This design was run with modified .lib files in place of the original ASAP7 PDK's. Gate delays, capacitances and power were changed (see the excerpt below), so these are not the results of the original ASAP7. The PDK's .lef, .gds and wire RC files are unchanged.

==> config.mk <==
export PLATFORM = asap7
export DESIGN_NAME = universal_shift_reg
export DESIGN_NICKNAME = d
export VERILOG_FILES = /design/src/rtl/universal_shift_reg.sv
export SDC_FILE = /design/constraint.sdc
export NUM_CORES = 1
export LEC_CHECK = 0
export BUFFER_PORTS_ARGS = -buffer_cell BUFx2_ASAP7_75t_R
export CAP_MARGIN = 10
export CORE_MARGIN = 1
export CORE_UTILIZATION = 40
export CORNER = WC
export CTS_BUF_LIST = BUFx2_ASAP7_75t_R BUFx4_ASAP7_75t_R BUFx8_ASAP7_75t_R
export CTS_CLUSTER_DIAMETER = 30
export DETAILED_ROUTE_END_ITERATION = 6
export PLACE_DENSITY = 0.67
export SYNTH_ARGS = -nofsm -noshare
export SYNTH_HDL_FRONTEND = slang
export SYNTH_SLANG_ARGS = --single-unit
export WC_NLDM_LIB_FILES = /design/modified/asap7sc7p5t_AO_RVT_SS_nldm_211120.lib /design/modified/asap7sc7p5t_INVBUF_RVT_SS_nldm_220122.lib /design/modified/asap7sc7p5t_OA_RVT_SS_nldm_211120.lib /design/modified/asap7sc7p5t_SIMPLE_RVT_SS_nldm_211120.lib /design/modified/asap7sc7p5t_SEQ_RVT_SS_nldm_220123.lib
==> constraint.sdc <==
# times in ps, capacitances in fF
create_clock -name clock -period 320 [get_ports clock]
set_clock_uncertainty 20 [all_clocks]
set_input_delay 0 -clock clock [delete_from_list [all_inputs] [get_ports clock]]
set_output_delay 0 -clock clock [all_outputs]
set_load 2 [all_outputs]
==> src/rtl/universal_shift_reg.sv <==
// Universal shift register: hold, shift left/right (serial or rotate), parallel load,
// with a saturating shift counter and a "drained" flag; active clock edge is selectable.
module universal_shift_reg #(
  parameter int unsigned WIDTH    = 8,
  parameter bit          NEG_EDGE = 1'b1,
  parameter int unsigned CW       = $clog2(WIDTH) + 1
) (
  input  logic             clock,
  input  logic             reset,
  input  logic             clear,
  input  logic             en,
  input  logic [1:0]       mode,
  input  logic             rot,
  input  logic             sin_r,
  input  logic             sin_l,
  input  logic [WIDTH-1:0] d,
  output logic [WIDTH-1:0] q,
  output logic             sout,
  output logic [CW-1:0]    shift_cnt,
  output logic             drained
);

  localparam logic [1:0]    MODE_HOLD = 2'b00;
  localparam logic [1:0]    MODE_SHR  = 2'b01;
  localparam logic [1:0]    MODE_SHL  = 2'b10;
  localparam logic [1:0]    MODE_LOAD = 2'b11;
  localparam logic [CW-1:0] CNT_MAX   = CW'(WIDTH);

  logic [WIDTH-1:0] q_nxt;
  logic [CW-1:0]    cnt_nxt;
  logic             drained_nxt;
  logic             shifting;

  // Next-state: clear beats enable, enable beats mode.
  always_comb begin
    q_nxt       = q;
    cnt_nxt     = shift_cnt;
    drained_nxt = drained;
    shifting    = 1'b0;
    if (clear) begin
      q_nxt       = '0;
      cnt_nxt     = '0;
      drained_nxt = 1'b0;
    end else if (en) begin
      case (mode)
        MODE_SHR: begin
          q_nxt    = {(rot ? q[0] : sin_r), q[WIDTH-1:1]};
          shifting = 1'b1;
        end
        MODE_SHL: begin
          q_nxt    = {q[WIDTH-2:0], (rot ? q[WIDTH-1] : sin_l)};
          shifting = 1'b1;
        end
        MODE_LOAD: begin
          q_nxt       = d;
          cnt_nxt     = '0;
          drained_nxt = 1'b0;
        end
        default: ;
      endcase
      // Counter saturates; only a serial (non-rotating) shift can mark the register drained.
      if (shifting) begin
        cnt_nxt = (shift_cnt == CNT_MAX) ? CNT_MAX : shift_cnt + CW'(1);
        if (!rot && (cnt_nxt == CNT_MAX)) begin
          drained_nxt = 1'b1;
        end
      end
    end
  end

  // Serial out follows the bit that the current mode would shift out.
  always_comb begin
    sout = 1'b0;
    case (mode)
      MODE_SHR: sout = q[0];
      MODE_SHL: sout = q[WIDTH-1];
      MODE_HOLD, MODE_LOAD: sout = 1'b0;
      default: sout = 1'b0;
    endcase
  end

  if (NEG_EDGE) begin : g_neg
    always_ff @(negedge clock or posedge reset) begin
      if (reset) begin
        q         <= '0;
        shift_cnt <= '0;
        drained   <= 1'b0;
      end else begin
        q         <= q_nxt;
        shift_cnt <= cnt_nxt;
        drained   <= drained_nxt;
      end
    end
  end else begin : g_pos
    always_ff @(posedge clock or posedge reset) begin
      if (reset) begin
        q         <= '0;
        shift_cnt <= '0;
        drained   <= 1'b0;
      end else begin
        q         <= q_nxt;
        shift_cnt <= cnt_nxt;
        drained   <= drained_nxt;
      end
    end
  end

endmodule

==> asap7_excerpts/config.mk <==
# Some lines of asap7/config.mk
# The design's config.mk overrides what is set with ?=.
export DONT_USE_CELLS          = *x1p*_ASAP7* *xp*_ASAP7*
export DONT_USE_CELLS          += SDF* ICG*
export PLACE_DENSITY ?= 0.60
export MIN_ROUTING_LAYER       ?= M2
export MIN_CLK_ROUTING_LAYER   ?= M4
export MAX_ROUTING_LAYER       ?= M7
==> asap7_excerpts/tech.lef <==
# Some lines of asap7/lef/asap7_tech_1x_201209.lef
LAYER M2
  TYPE ROUTING ;
  DIRECTION HORIZONTAL ;
  WIDTH 0.018 ;
  PITCH 0.045 0.036 ;
END M2
LAYER M3
  TYPE ROUTING ;
  DIRECTION VERTICAL ;
  PITCH 0.036 ;
  WIDTH 0.018 ;
END M3
LAYER M4
  TYPE ROUTING ;
  DIRECTION HORIZONTAL ;
  PITCH 0.048 ;
  WIDTH 0.024 ;
END M4
LAYER M5
  TYPE ROUTING ;
  DIRECTION VERTICAL ;
  PITCH 0.048 ;
  WIDTH 0.024 ;
END M5
LAYER M6
  TYPE ROUTING ;
  DIRECTION HORIZONTAL ;
  PITCH 0.064 ;
  WIDTH 0.032 ;
END M6
LAYER M7
  TYPE ROUTING ;
  DIRECTION VERTICAL ;
  PITCH 0.064 ;
  WIDTH 0.032 ;
  TYPE ROUTING ;
  DIRECTION VERTICAL ;
END M7
# Some lines of asap7/lef/asap7sc7p5t_28_R_1x_220121a.lef
SITE asap7sc7p5t
  CLASS CORE ;
  SIZE 0.054 BY 0.270 ;
END asap7sc7p5t
==> asap7_excerpts/setRC.tcl <==
# Some lines of asap7/setRC.tcl
# Resistance in kohm and capacitance in fF, per um of wire. Final timing uses extracted values instead.
set_layer_rc -layer M2 -resistance 4.62311E-02 -capacitance 1.84542E-01
set_layer_rc -layer M3 -resistance 3.63251E-02 -capacitance 1.53955E-01
set_layer_rc -layer M4 -resistance 2.03083E-02 -capacitance 1.89434E-01
set_layer_rc -layer M5 -resistance 1.93005E-02 -capacitance 1.71593E-01
set_layer_rc -layer M6 -resistance 1.18619E-02 -capacitance 1.76146E-01
set_layer_rc -layer M7 -resistance 1.25311E-02 -capacitance 1.47030E-01
set_wire_rc -signal -resistance 3.23151E-02 -capacitance 1.73323E-01
set_wire_rc -clock -resistance 5.13971E-02 -capacitance 1.44549E-01
==> asap7_excerpts/modified/cells.lib <==
/* Modified .lib (not the original ASAP7 values) */
/* An excerpt, not the whole library; the values are the modified ones that the flow read. Cells:
   for some kinds of gate, the type with the most instances after synthesis (run 1). The tables are
   samples, cut to their first index points. All files have the units and conditions of the first.
   Everything else is left out. */
/* /design/modified/asap7sc7p5t_AO_RVT_SS_nldm_211120.lib (modified) */
library (asap7sc7p5t_AO_RVT_SS_nldm_211120) {
  delay_model : table_lookup;
  capacitive_load_unit (1,ff);
  leakage_power_unit : "1pW";
  time_unit : "1ps";
  voltage_unit : "1V";
  input_threshold_pct_fall : 50;
  input_threshold_pct_rise : 50;
  nom_voltage : 0.63;
  output_threshold_pct_fall : 50;
  output_threshold_pct_rise : 50;
  slew_lower_threshold_pct_fall : 10;
  slew_lower_threshold_pct_rise : 10;
  slew_upper_threshold_pct_fall : 90;
  slew_upper_threshold_pct_rise : 90;
  lu_table_template (delay_template_7x7_x1) {
    variable_1 : input_net_transition;
    variable_2 : total_output_net_capacitance;
  }
  power_lut_template (power_template_7x7_x1) {
    variable_1 : input_transition_time;
    variable_2 : total_output_net_capacitance;
  }
  cell (AO21x1_ASAP7_75t_R) {
    area : 0.08748;
    leakage_power () {
      value : 2313.58;
    }
    pin (Y) {
      direction : output;
      function : "(A1 * A2) + (B)";
      max_capacitance : 46.08;
      timing () {
        related_pin : "A1";
        timing_sense : positive_unate;
        timing_type : combinational;
        cell_rise (delay_template_7x7_x1) {
          index_1 ("5, 10");
          index_2 ("0.72, 1.44");
          values ( \
            "26.4928, 32.1303", \
            "27.8486, 33.4894" \
          );
        }
      }
      internal_power () {
        related_pin : "B";
        when : "(!A1 * !A2)";
        rise_power (power_template_7x7_x1) {
          index_1 ("5, 10, 20");
          index_2 ("0.72, 1.44");
          values ( \
            "0.0619255, 0.063957", \
            "0.0601318, 0.0622418", \
            "0.0568337, 0.0587007" \
          );
        }
      }
    }
    pin (A1) {
      direction : input;
      capacitance : 0.375589;
      rise_capacitance : 0.375589;
      fall_capacitance : 0.370154;
    }
    pin (A2) {
      direction : input;
      capacitance : 0.385624;
      rise_capacitance : 0.38545;
      fall_capacitance : 0.385624;
    }
    pin (B) {
      direction : input;
      capacitance : 0.386273;
      rise_capacitance : 0.383499;
      fall_capacitance : 0.386273;
    }
  }
}
/* /design/modified/asap7sc7p5t_INVBUF_RVT_SS_nldm_220122.lib (modified) */
library (asap7sc7p5t_INVBUF_RVT_SS_nldm_211120) {
  lu_table_template (delay_template_7x7_x1) {
    variable_1 : input_net_transition;
    variable_2 : total_output_net_capacitance;
  }
  power_lut_template (power_template_7x7_x1) {
    variable_1 : input_transition_time;
    variable_2 : total_output_net_capacitance;
  }
  cell (BUFx2_ASAP7_75t_R) {
    area : 0.0729;
    leakage_power () {
      value : 4488.44;
    }
    pin (Y) {
      direction : output;
      function : "A";
      max_capacitance : 92.16;
      timing () {
        related_pin : "A";
        timing_sense : positive_unate;
        timing_type : combinational;
        cell_rise (delay_template_7x7_x1) {
          index_1 ("5, 10, 20");
          index_2 ("1.44, 2.88");
          values ( \
            "26.8478, 32.6753", \
            "28.9346, 34.7882", \
            "32.8867, 38.6874" \
          );
        }
      }
    }
    pin (A) {
      direction : input;
      capacitance : 0.39507;
      rise_capacitance : 0.39507;
      fall_capacitance : 0.394973;
    }
  }
  cell (INVx1_ASAP7_75t_R) {
    area : 0.04374;
    leakage_power () {
      value : 1668.89;
    }
    pin (Y) {
      direction : output;
      function : "!A";
      max_capacitance : 46.08;
      timing () {
        related_pin : "A";
        timing_sense : negative_unate;
        timing_type : combinational;
        cell_rise (delay_template_7x7_x1) {
          index_1 ("5, 10, 20");
          index_2 ("0.72, 1.44, 2.88");
          values ( \
            "7.15394, 10.5288, 17.1927", \
            "8.42796, 11.8261, 18.4976", \
            "10.9512, 14.4207, 21.1072" \
          );
        }
      }
      internal_power () {
        related_pin : "A";
        rise_power (power_template_7x7_x1) {
          index_1 ("5, 10");
          index_2 ("0.72, 1.44");
          values ( \
            "0.0613622, 0.0623094", \
            "0.0596081, 0.0609583" \
          );
        }
      }
    }
    pin (A) {
      direction : input;
      capacitance : 0.630855;
      rise_capacitance : 0.630855;
      fall_capacitance : 0.630142;
    }
  }
}
/* /design/modified/asap7sc7p5t_OA_RVT_SS_nldm_211120.lib (modified) */
library (asap7sc7p5t_OA_RVT_SS_nldm_211120) {
  lu_table_template (delay_template_7x7_x1) {
    variable_1 : input_net_transition;
    variable_2 : total_output_net_capacitance;
  }
  cell (OAI21x1_ASAP7_75t_R) {
    area : 0.11664;
    leakage_power () {
      value : 4333.91;
    }
    pin (Y) {
      direction : output;
      function : "(!A1 * !A2) + (!B)";
      max_capacitance : 46.08;
      timing () {
        related_pin : "A1";
        timing_sense : negative_unate;
        timing_type : combinational;
        cell_rise (delay_template_7x7_x1) {
          index_1 ("5, 10");
          index_2 ("0.72, 1.44, 2.88");
          values ( \
            "14.0543, 18.4031, 26.9673", \
            "15.3663, 19.6945, 28.3203" \
          );
        }
      }
    }
    pin (A1) {
      direction : input;
      capacitance : 0.935698;
      rise_capacitance : 0.935698;
      fall_capacitance : 0.926817;
    }
    pin (A2) {
      direction : input;
      capacitance : 0.795674;
      rise_capacitance : 0.795674;
      fall_capacitance : 0.793974;
    }
    pin (B) {
      direction : input;
      capacitance : 1.06248;
      rise_capacitance : 1.06164;
      fall_capacitance : 1.06248;
    }
  }
}
/* /design/modified/asap7sc7p5t_SIMPLE_RVT_SS_nldm_211120.lib (modified) */
library (asap7sc7p5t_SIMPLE_RVT_SS_nldm_211120) {
  lu_table_template (delay_template_7x7_x1) {
    variable_1 : input_net_transition;
    variable_2 : total_output_net_capacitance;
  }
  cell (AND2x2_ASAP7_75t_R) {
    area : 0.08748;
    leakage_power () {
      value : 2619.81;
    }
    pin (Y) {
      direction : output;
      function : "(A * B)";
      max_capacitance : 92.16;
      timing () {
        related_pin : "A";
        timing_sense : positive_unate;
        timing_type : combinational;
        cell_rise (delay_template_7x7_x1) {
          index_1 ("5, 10, 20");
          index_2 ("1.44, 2.88");
          values ( \
            "23.7985, 28.5704", \
            "24.9978, 29.7673", \
            "27.201, 31.9556" \
          );
        }
      }
    }
    pin (A) {
      direction : input;
      capacitance : 0.402746;
      rise_capacitance : 0.402746;
      fall_capacitance : 0.393439;
    }
    pin (B) {
      direction : input;
      capacitance : 0.441349;
      rise_capacitance : 0.440899;
      fall_capacitance : 0.441349;
    }
  }
  cell (MAJx2_ASAP7_75t_R) {
    area : 0.13122;
    leakage_power () {
      value : 5085.33;
    }
    pin (Y) {
      direction : output;
      function : "(A * B) + (A * C) + (B * C)";
      max_capacitance : 92.16;
      timing () {
        related_pin : "A";
        timing_sense : positive_unate;
        timing_type : combinational;
        cell_rise (delay_template_7x7_x1) {
          index_1 ("5, 10");
          index_2 ("1.44, 2.88");
          values ( \
            "39.0033, 46.2474", \
            "40.8795, 48.1035" \
          );
        }
      }
    }
    pin (A) {
      direction : input;
      capacitance : 0.566998;
      rise_capacitance : 0.566706;
      fall_capacitance : 0.566998;
    }
    pin (B) {
      direction : input;
      capacitance : 1.06715;
      rise_capacitance : 1.05859;
      fall_capacitance : 1.06715;
    }
    pin (C) {
      direction : input;
      capacitance : 0.900273;
      rise_capacitance : 0.900273;
      fall_capacitance : 0.898532;
    }
  }
  cell (NAND2x1_ASAP7_75t_R) {
    area : 0.08748;
    leakage_power () {
      value : 1376.87;
    }
    pin (Y) {
      direction : output;
      function : "(!A) + (!B)";
      max_capacitance : 46.08;
      timing () {
        related_pin : "A";
        timing_sense : negative_unate;
        timing_type : combinational;
        cell_rise (delay_template_7x7_x1) {
          index_1 ("5, 10");
          index_2 ("0.72, 1.44, 2.88");
          values ( \
            "11.1712, 14.7134, 21.6486", \
            "12.3983, 15.9709, 22.9349" \
          );
        }
      }
    }
    pin (A) {
      direction : input;
      capacitance : 0.73067;
      rise_capacitance : 0.73067;
      fall_capacitance : 0.705012;
    }
    pin (B) {
      direction : input;
      capacitance : 0.730311;
      rise_capacitance : 0.730238;
      fall_capacitance : 0.730311;
    }
  }
  cell (NOR2x1_ASAP7_75t_R) {
    area : 0.08748;
    leakage_power () {
      value : 2137;
    }
    pin (Y) {
      direction : output;
      function : "(!A * !B)";
      max_capacitance : 46.08;
      timing () {
        related_pin : "A";
        timing_sense : negative_unate;
        timing_type : combinational;
        cell_rise (delay_template_7x7_x1) {
          index_1 ("5, 10, 20");
          index_2 ("0.72, 1.44, 2.88");
          values ( \
            "10.0402, 13.3883, 20.0113", \
            "11.2153, 14.5882, 21.2385", \
            "13.2496, 16.6477, 23.3384" \
          );
        }
      }
    }
    pin (A) {
      direction : input;
      capacitance : 0.930803;
      rise_capacitance : 0.903961;
      fall_capacitance : 0.930803;
    }
    pin (B) {
      direction : input;
      capacitance : 0.946097;
      rise_capacitance : 0.946097;
      fall_capacitance : 0.944392;
    }
  }
  cell (OR3x1_ASAP7_75t_R) {
    area : 0.08748;
    leakage_power () {
      value : 2667.86;
    }
    pin (Y) {
      direction : output;
      function : "(A) + (B) + (C)";
      max_capacitance : 46.08;
      timing () {
        related_pin : "A";
        timing_sense : positive_unate;
        timing_type : combinational;
        cell_rise (delay_template_7x7_x1) {
          index_1 ("5, 10");
          index_2 ("0.72, 1.44, 2.88");
          values ( \
            "15.5931, 19.5434, 27.113", \
            "17.0068, 20.9765, 28.5817" \
          );
        }
      }
    }
    pin (A) {
      direction : input;
      capacitance : 0.554671;
      rise_capacitance : 0.554671;
      fall_capacitance : 0.553923;
    }
    pin (B) {
      direction : input;
      capacitance : 0.516012;
      rise_capacitance : 0.509352;
      fall_capacitance : 0.516012;
    }
    pin (C) {
      direction : input;
      capacitance : 0.516538;
      rise_capacitance : 0.507515;
      fall_capacitance : 0.516538;
    }
  }
  cell (TIEHIx1_ASAP7_75t_R) {
    area : 0.04374;
    leakage_power () {
      value : 2.09905;
    }
    pin (H) {
      direction : output;
      function : "1";
    }
  }
  cell (XNOR2x1_ASAP7_75t_R) {
    area : 0.17496;
    leakage_power () {
      value : 7611.11;
    }
    pin (Y) {
      direction : output;
      function : "(A * B) + (!A * !B)";
      max_capacitance : 46.08;
      timing () {
        related_pin : "A";
        timing_sense : positive_unate;
        timing_type : combinational;
        when : "B";
        cell_rise (delay_template_7x7_x1) {
          index_1 ("5, 10, 20");
          index_2 ("0.72, 1.44, 2.88");
          values ( \
            "18.9193, 21.1989, 24.9354", \
            "19.881, 22.1077, 25.9811", \
            "22.1823, 24.3269, 28.1094" \
          );
        }
      }
    }
    pin (A) {
      direction : input;
      capacitance : 1.19807;
      rise_capacitance : 1.18779;
      fall_capacitance : 1.19807;
    }
    pin (B) {
      direction : input;
      capacitance : 1.20565;
      rise_capacitance : 1.2007;
      fall_capacitance : 1.20565;
    }
  }
}
/* /design/modified/asap7sc7p5t_SEQ_RVT_SS_nldm_220123.lib (modified) */
library (asap7sc7p5t_SEQ_RVT_SS_nldm_220123) {
  lu_table_template (delay_template_7x7) {
    variable_1 : input_net_transition;
    variable_2 : total_output_net_capacitance;
  }
  power_lut_template (passive_power_template_7x1) {
    variable_1 : input_transition_time;
  }
  cell (DFFASRHQNx1_ASAP7_75t_R) {
    area : 0.37908;
    leakage_power () {
      value : 9130.01;
    }
    pin (QN) {
      direction : output;
      function : "IQN";
      max_capacitance : 46.08;
      timing () {
        related_pin : "CLK";
        timing_sense : non_unate;
        timing_type : rising_edge;
        cell_rise (delay_template_7x7) {
          index_1 ("5, 10, 20");
          index_2 ("0.72, 1.44");
          values ( \
            "55.8042, 61.821", \
            "57.1673, 63.195", \
            "59.9188, 65.9523" \
          );
        }
      }
    }
    pin (CLK) {
      direction : input;
      capacitance : 0.334166;
      rise_capacitance : 0.334166;
      fall_capacitance : 0.333715;
      internal_power () {
        when : "(!D * !RESETN * !SETN * !QN)";
        rise_power (passive_power_template_7x1) {
          index_1 ("5, 10, 20");
          values ( \
            "0.15071, 0.149594, 0.147826" \
          );
        }
      }
    }
    pin (D) {
      direction : input;
      capacitance : 0.406414;
      rise_capacitance : 0.406414;
      fall_capacitance : 0.401704;
    }
    pin (RESETN) {
      direction : input;
      capacitance : 0.542099;
      rise_capacitance : 0.542099;
      fall_capacitance : 0.539821;
    }
    pin (SETN) {
      direction : input;
      capacitance : 0.790336;
      rise_capacitance : 0.790336;
      fall_capacitance : 0.789943;
    }
    ff (IQN,IQNN) {
      clear : "!SETN";
      clocked_on : "CLK";
      next_state : "!D";
      preset : "!RESETN";
    }
  }
}
Results with the modified .lib:
### The excerpt's cells in the synthesized netlist (run 1)

Cells by type:

| cell | number | area of all instances (um^2) |
|---|---|---|
| INVx1 | 22 | 0.962 |
| DFFASRHQNx1 | 13 | 4.928 |
| AO21x1 | 13 | 1.137 |
| BUFx2 | 10 | 0.729 |
| AND2x2 | 9 | 0.787 |
| NOR2x1 | 8 | 0.700 |
| NAND2x1 | 5 | 0.437 |
| OR3x1 | 5 | 0.437 |
| OAI21x1 | 3 | 0.350 |
| XNOR2x1 | 1 | 0.175 |
| MAJx2 | 1 | 0.131 |
| TIEHIx1 | 1 | 0.044 |
| other types (15) | 26 | 3.310 |
| all cells | 117 | 14.128 |

Results with the modified .lib:
==> results.toml, run 1 <==
[outcome]
status = "finished, violations left"
failed_checks = "setup timing"

[layout]
nNetsFinal = 201
finalNonFillerCells = 225
layout-drive-gt1-share_pct = 40.98
area_delta_synth_final_pct = 56.55
antenna_cells = 0
final_common_cell = "BUFx6f"
final_cell_mix = "34 x BUFx6f, 33 x INVx1, 18 x BUFx2"

[detailed_routing]
routedWlPerCell_um = 1.484
top_layer = "M5"
route.detailed.drc = 0
finalWirelength_um = 334
drtIter0Drc = 16
route.m4.wl_um = 38
dr.pass1.iters = 4
wl_m2_um = 112
via_count = 1277
wl_m3_um = 160
postRouteAntennaNets = 0
routed_via_density = 5.676

[cts]
cts.sinks = 13
clkTransAtPathRegs_ps = 15
hold_buffers = 0
htreeDepth = 1
cts_tree = "built"
cts_buffers = 3
cts_max_path_buffers = 2
cts_root_buf = "BUFx2"
clock_latency_ps = 88

[die]
die_h_um = 7.943
initial_core_util_pct = 42.33
die-area_um2 = 63.09
coreArea_um2 = 33.37
pin_count = 31
die_w_um = 7.943
rows = 21

[job]
drv_cap = 0

[place]
dp_cells = 193
dp_slack_ps = -84.75
hpwl_um = 237.8
gp_congestion = 0.4961
io_buffers = 30

[setup_path]
end_kind = "output port"
worst_path_max_delay_cell = "DFFASRHQNx1"
cpPeakStageDelay_ps = 71
worstSetupPathType = "reg2out"
startpoint_type = "register"
critPathArrivalTime_ps = 408
path_max_fanout = 2
path_cells = "OR3x1 > OAI21x1 > BUFx3"
required_ps = 300

[logic_synthesis]
netlist_area_um2 = 14.13
yosys_warnings = 1
ys_ff_latch = 13
synthCells = 117
synth.area.top_cells = "DFFASRHQNx1 35%, AO21x1 8.0%, INVx1 6.8%, AND2x2 5.6%, AO22x1 5.6%"
yosysTopAreaCell = "DFFASRHQNx1"
synth_top_cell_area_share_pct = 34.88
yosysUniqueCellTypes = 27
yosysSeqAreaShare_pct = 34.88
avgSynthCellArea_um2 = 0.1208

[global_routing]
grt_start_max_net_pins = 16
grt_pass1_vias = 1316
grt_use_total_pct = 6.965
overflow = 0
grt_pass1_wl_um = 537

[pwr]
peakVddDrop_mv = 3.275
power_density_nw_per_um2 = 3593
p_leak_uw = 0.7197

[timing]
worst_slew_pin_slew_ps = 96.09
setup_ws_ps = -107.5
slew-limit-headroom_pct = 69.97
setup_viol = 15
rsz0062_at_grt = "true"
finalHoldViolCount = 0
report.final.slew_viol_count = 0
hold_ws_ps = 66.38

[hold_path]
hp-class = "reg2reg"
==> metal layers <==
layer | vias to the layer above | track usage [%]
M1 | 494 | -
M2 | 683 | 13.25
M3 | 78 | 13.71
M4 | 22 | 3.650
M5 | 0 | 3.714
M6 | 0 | 0
M7 | - | 0
==> Yosys cell counts, drive strengths merged <==
library cell,count
TIEHI,1
AOI211,1
OA21,2
NOR2,8
XOR2,1
OR3,5
AO221,1
AO22,6
BUF,13
MAJ,1
OAI21,3
OAI22,2
AND4,1
NAND2,5
OA211,2
AO21,13
DFFASRHQN,13
INV,23
AND2,9
AO32,2
XNOR2,2
OA222,1
AND3,2
==> cell families (layout without fill, tap and decap cells) <==
logic type / count (synthesis) / in the layout / synth area share (%)
other: 1 / 13 / 0.3096
xor gates and xnor gates: 3 / 3 / 3.509
adders and majority gates: 1 / 1 / 0.9288
AOI/OAI and AO/OA: 33 / 33 / 26.42
DFF: 13 / 13 / 34.88
and+or+nand+nor: 30 / 30 / 18.68
buffers and inverters: 36 / 90 / 15.27
==> power breakdown <==
part	total (uW)	switching [uW]	internal, uW
Clock	32.7	22.3	10.3
Sequential	18.4	1.03	17.3
Combinational	28.4	12.6	15.2
==> registers in the layout, summed over array words and instances (netlist names) <==
register   flops
q              8
shift_cnt      4
drained        1
==> timing repair <==
item | in CTS | in global routing
setup buffers | 13 | 4
endpoints found under the hold margin | 0 | 0
endpoints found under the setup margin | 17 | 18
pin swaps | 1 | 0
resized for setup | 31 | 1
==> per-stage QoR <==
step           setup TNS [ps]  power, uW  cell area (um2)  util (%)
6_report                -1012      79.48            22.12     66.27
5_1_grt                 -1126      84.63            22.12     66.27
4_1_cts                 -1003      78.45            21.67     64.92
3_5_place_dp           -975.7      46.32            17.93     53.74
3_3_place_gp           -923.4      46.04            17.93     53.74
2_1_floorplan          -381.9      41.19            15.35         -
==> final timing paths <==
check	from	endpoint	slack, ps	cells after the start
worst max register to register	shift_cnt[0]	drained	-9	7
max in group asynchronous	reset	shift_cnt[2]	169	2
worst min register to register	q[1]	q[0]	66	2
min in group asynchronous	reset	q[3]	86	2
worst min-delay path	q[1]	q[0]	66	2
worst max-delay path	q[0]	sout	-108	3
==> area by class of cell <==
type                       instances  area (um2)
clock buffer                       3      0.2187
clock inverter                    14      0.6124
fill                             185       11.26
inverter                          22       1.050
multi-input combinational         67       7.290
sequential                        13       4.928
tap                               42       1.225
tie                               13      0.5686
timing repair buffer              51       6.226
==> worst max-delay path, delay by kind of cell (launching register included) <==
kind / cells / cell delay [ps]
buf+inv: 1 / 35
simple gates: 1 / 41
flops: 1 / 71
compound gates: 1 / 12
No activity file was read; power rests on OpenSTA's default activity.
==> run 2, diff against run 1 <==
- CORE_MARGIN: 1 -> 2
Results with the modified .lib:
==> run 2 against run 1 <==
Compared with the run above:
- the run still ends with setup timing unresolved
- highest routed layer unchanged
- combinational power decreased by 5%
- largest cell class unchanged
- wire length increased by 3.3%
- via count shrank 4.2%
- global-route usage is 2.6 points lower
- sequential share of layout area increased by 0.65 points
- clock power decreased by 2%
- cell area fell by 2.8%
- worst hold slack worse by 20 ps
- non-clock buffer count shrank 4
- critical path depth unchanged
==> results.toml, run 2 (synthesis gave the netlist of run 1 again) <==
[detailed_routing]
drtIter0Drc = 27
via_count = 1223
finalWirelength_um = 345
dr.pass1.iters = 2
postRouteAntennaNets = 0
routedWlPerCell_um = 1.561
routed_via_density = 5.534
route.detailed.drc = 0

[hold_path]
min_to = "q[0]"
hp-class = "reg2reg"
min_from = "q[0]"
hold_path_depth = 1

[setup_path]
r2r_slack_ps = -4
worst_path_max_delay_cell = "DFFASRHQNx1"
worst-r2r-cell-count = 6
path_cells = "OR3x1 > OAI21x1 > BUFx3"
reg2reg_from = "shift_cnt[1]"
path_max_fanout = 3
critPathArrivalTime_ps = 414
startpoint_type = "register"
required_ps = 300
r2r-end = "drained"
worstSetupPathType = "reg2out"
end_kind = "output port"
cpPeakStageDelay_ps = 76

[place]
post_dp_cell_area_um2 = 17.93
gp_congestion = 0.4980
hpwl_um = 268.8
dp_cells = 193
io_buffers = 30
dp_slack_ps = -82.51

[cts]
cts_root_buf = "BUFx2"
clkTransAtPathRegs_ps = 15
cts.sinks = 13
cts_buffers = 3
cts_tree = "built"
cts_max_path_buffers = 2
hold_buffers = 0
clock_latency_ps = 88
htreeDepth = 1

[global_routing]
m2_usage_pct = 7.895
top_usage_layer = "M3"
grt_pass1_vias = 1239
grt_util_m4_pct = 3.197
grt_pass1_wl_um = 553
global_route.usage.m3_pct = 8.507
overflow = 0
grt_start_max_net_pins = 16
grt_use_total_pct = 4.395

[pwr]
peakVddDrop_mv = 2.962
p_int_uw = 42.01
seq_power_share_pct = 23.8
swShare_pct = 45.08
p_leak_uw = 0.6748
power.net_switching_uw = 35.04
power_density_nw_per_um2 = 3617
combPwrFrac_pct = 34.7
clock_power_share_pct = 41.5
p_total_uw = 77.72

[die]
coreArea_um2 = 33.37
rows = 21
die_w_um = 9.943
die-area_um2 = 98.86
pin_count = 31
die_h_um = 9.943
initial_core_util_pct = 42.33

[layout]
finalNonFillerCells = 221
largest_register_ffs = 8
layout-drive-gt1-share_pct = 38.55
nNetsFinal = 197
fillCellCount = 185
final_common_cell = "INVx1"
antenna_cells = 0
top_regs = "q: 8 flops, shift_cnt: 4 flops, drained: 1 flops"
final_area_um2 = 21.49
area_delta_synth_final_pct = 52.12
largest-register = "q"
final_cell_mix = "34 x INVx1, 30 x BUFx6f, 19 x BUFx2"

[timing]
setup_ws_ps = -113.7
report.final.slew_viol_count = 0
finalHoldViolCount = 0
setup_viol = 15
slew-limit-headroom_pct = 68.33
worst_slew_pin_slew_ps = 101.3
rsz0062_at_grt = "true"
hold_ws_ps = 46.76

[outcome]
status = "finished, violations left"
failed_checks = "setup timing"

[job]
drv_cap = 0
-- run 2: changes by cell type in the layout (fill, tap and decap cells not counted) --
cell	previous run	this run
AND2x2	5	4
AND2x4	4	5
BUFx2	18	19
BUFx3	2	1
BUFx6f	34	30
INVx1	33	34
INVx3	1	0
NOR2x1	7	8
NOR2x2	1	0
-- run 2: worst max-delay path by stage --
stage,from,to,slack [ps],cells past startpoint
floorplan,mode[0],q[1],-48,6
global placement,mode[0],q[2],-80,6
detailed placement,mode[0],q[7],-83,5
CTS,q[0],sout,-116,3
global route,q[0],sout,-126,3
finish,q[0],sout,-114,3
-- run 2: critical path: cells and delay by family (launching register included) --
family	cells	cell delay [ps]
AO/OA/AOI/OAI	1	11
buffers and inverters	1	35
flip-flops	1	76
AND/OR/NAND/NOR	1	42
-- run 2: power groups by stage --
stage,registers [uW],clock network [uW],logic [uW]
after global routing,18.6,36.8,28.4
after global placement,19.1,5.74,21.3
after detailed placement,19.2,5.74,21.4
after floorplan,18.6,5.74,16.9
after CTS,18.5,32.3,26.2
final,18.5,32.2,27.0
-- run 2: layout make-up --
cell class,count,area (um2),area share (%)
well taps,42,1.225,5.699
clock buffers,3,0.2187,1.018
inverters,22,1.021,4.749
clock inverters,14,0.6124,2.849
tie cells,13,0.5686,2.646
multi-input cells,67,7.290,33.92
repair buffers,47,5.628,26.19
flip-flops and latches,13,4.928,22.93
-- run 2: stage by stage --
| step | utilization [%] | setup TNS (ps) |
|---|---|---|
| final | 64.39 | -1011 |
| after global routing | 64.39 | -1157 |
| after CTS | 62.91 | -1020 |
| after detailed placement | 53.74 | -957.9 |
| after global placement | 53.74 | -921.3 |
| after floorplan | - | -381.9 |
-- run 2: what timing repair did --
item | CTS | global route
gates resized for setup | 28 | 1
endpoints found under the setup margin | 14 | 16
setup buffers | 9 | 4
pin swaps | 1 | 7
-- run 2: per-layer routing --
metal / routed length [um] / up-vias
M7: 0 / -
M6: 0 / 0
M5: 15 / 0
M4: 46 / 18
M3: 165 / 81
M2: 118 / 638
M1: - / 486
==> run 3, diff against run 2 <==
- HOLD_SLACK_MARGIN: unset -> 2.0
- SKIP_CTS_REPAIR_TIMING: unset -> 1
- SKIP_LAST_GASP: unset -> 1
Results with the modified .lib:
==> run 3 against run 2 <==
Compared with the run above:
- the run still ends with setup timing unresolved
- register-to-register slack got worse by 8 ps
- core utilization decreased by 1.7 points
- flip-flop and latch count unchanged
- cell area decreased by 2.6%
- critical path depth unchanged
- die area unchanged
- via count decreased by 2.6%
- largest power group unchanged
==> results.toml, run 3 (synthesis gave the netlist of run 1 again) <==
[setup_path]
path_cells = "OR3x1 > OAI21x1 > BUFx3"
cpPeakStageDelay_ps = 76
crit_start = "q[0]"
r2r_slack_ps = -12
worst_path_max_delay_cell = "DFFASRHQNx1"
startpoint_type = "register"
reg2reg_from = "shift_cnt[0]"
worstSetupPathType = "reg2out"
end_kind = "output port"
path_max_fanout = 3
critPathArrivalTime_ps = 414
required_ps = 300

[place]
gp_congestion = 0.4980
io_buffers = 30
hpwl_um = 268.8
dp_cells = 193

[layout]
final_cell_mix = "33 x INVx1, 26 x BUFx6f, 19 x BUFx2"
area_delta_synth_final_pct = 48.09
largest_register_ffs = 8
finalNonFillerCells = 217
largest-register = "q"
antenna_cells = 0
top_regs = "q: 8 flops, shift_cnt: 4 flops, drained: 1 flops"
fillCellCount = 192
nNetsFinal = 193
layout-drive-gt1-share_pct = 37.71
final_common_cell = "INVx1"

[pwr]
power_density_nw_per_um2 = 3662
p_leak_uw = 0.6242
peakVddDrop_mv = 2.393

[timing]
slew-limit-headroom_pct = 68.62
hold_ws_ps = 47.38
worst_slew_pin_slew_ps = 100.4
setup_viol = 15
setup_ws_ps = -114.0
rsz0062_at_grt = "true"
report.final.slew_viol_count = 0
finalHoldViolCount = 0

[detailed_routing]
drtIter0Drc = 11
routedWlPerCell_um = 1.539
via_count = 1191
dr.pass1.iters = 2
finalWirelength_um = 334
postRouteAntennaNets = 0
routed_via_density = 5.488
route.detailed.drc = 0

[cts]
htreeDepth = 1
cts_tree = "built"
cts.sinks = 13
cts_max_path_buffers = 2
clkTransAtPathRegs_ps = 15
clock_latency_ps = 88
cts_root_buf = "BUFx2"
cts_buffers = 3

[die]
die-area_um2 = 98.86
pin_count = 31
die_w_um = 9.943
die_h_um = 9.943
coreArea_um2 = 33.37
initial_core_util_pct = 42.33
rows = 21

[hold_path]
hp-class = "reg2reg"
min_from = "q[0]"

[global_routing]
grt_start_max_net_pins = 16
grt_util_m4_pct = 2.787
global_route.usage.m3_pct = 7.606
overflow = 0
grt_pass1_wl_um = 520
m2_usage_pct = 8.075
grt_use_total_pct = 4.133
top_usage_layer = "M2"
grt_pass1_vias = 1155

[job]
drv_cap = 0

[outcome]
status = "finished, violations left"
failed_checks = "setup timing"
[run 3: area by class of cell]
type	count	area, um2	area share [%]
Tap cell	42	1.225	5.854
Clock inverter	14	0.6124	2.927
Timing Repair Buffer	43	5.045	24.11
Tie cell	13	0.5686	2.718
Sequential cell	13	4.928	23.55
Inverter	22	1.035	4.948
Multi-Input combinational cell	67	7.290	34.84
Clock buffer	3	0.2187	1.045
[run 3: worst paths after layout]
kind / end / depth (start not counted)
setup reg to reg: drained / 6
hold reg to reg: q[0] / 1
hold / removal: q[0] / 1
setup / recovery: sout / 3
max in group asynchronous: shift_cnt[2] / 2
min in group asynchronous: q[4] / 2
[run 3: per-layer routing]
layer / vias to the layer above / wire (um)
M3: 71 / 158
M5: 0 / 13
M4: 20 / 41
M7: - / 0
M1: 479 / -
M6: 0 / 0
M2: 621 / 120
[run 3: critical path: cells and delay by family, from the launching register on]
kind,cells,cell delay (ps)
flops,1,76
compound gates,1,12
buf+inv,1,35
simple gates,1,43
[run 3: power breakdown]
part	switching, uW	leakage, uW	total (uW)	internal [uW]
sequential	1.34	0.0557	18.7	17.3
combinational	11.6	0.550	25.9	13.8
clock	21.7	0.0184	32.0	10.3
[run 3: metrics by stage]
step	cell area, um2	total power (uW)	setup WS (ps)	TNS [ps]	utilization (%)
detailed placement	17.93	46.31	-82.51	-957.9	53.74
finish	20.92	76.61	-114.0	-1026	62.69
global placement	17.93	46.13	-80.37	-921.3	53.74
global route	20.92	82.83	-126.0	-1172	62.69
CTS	18.72	72.74	-119.9	-1146	56.09
floorplan	15.35	41.19	-47.63	-381.9	-
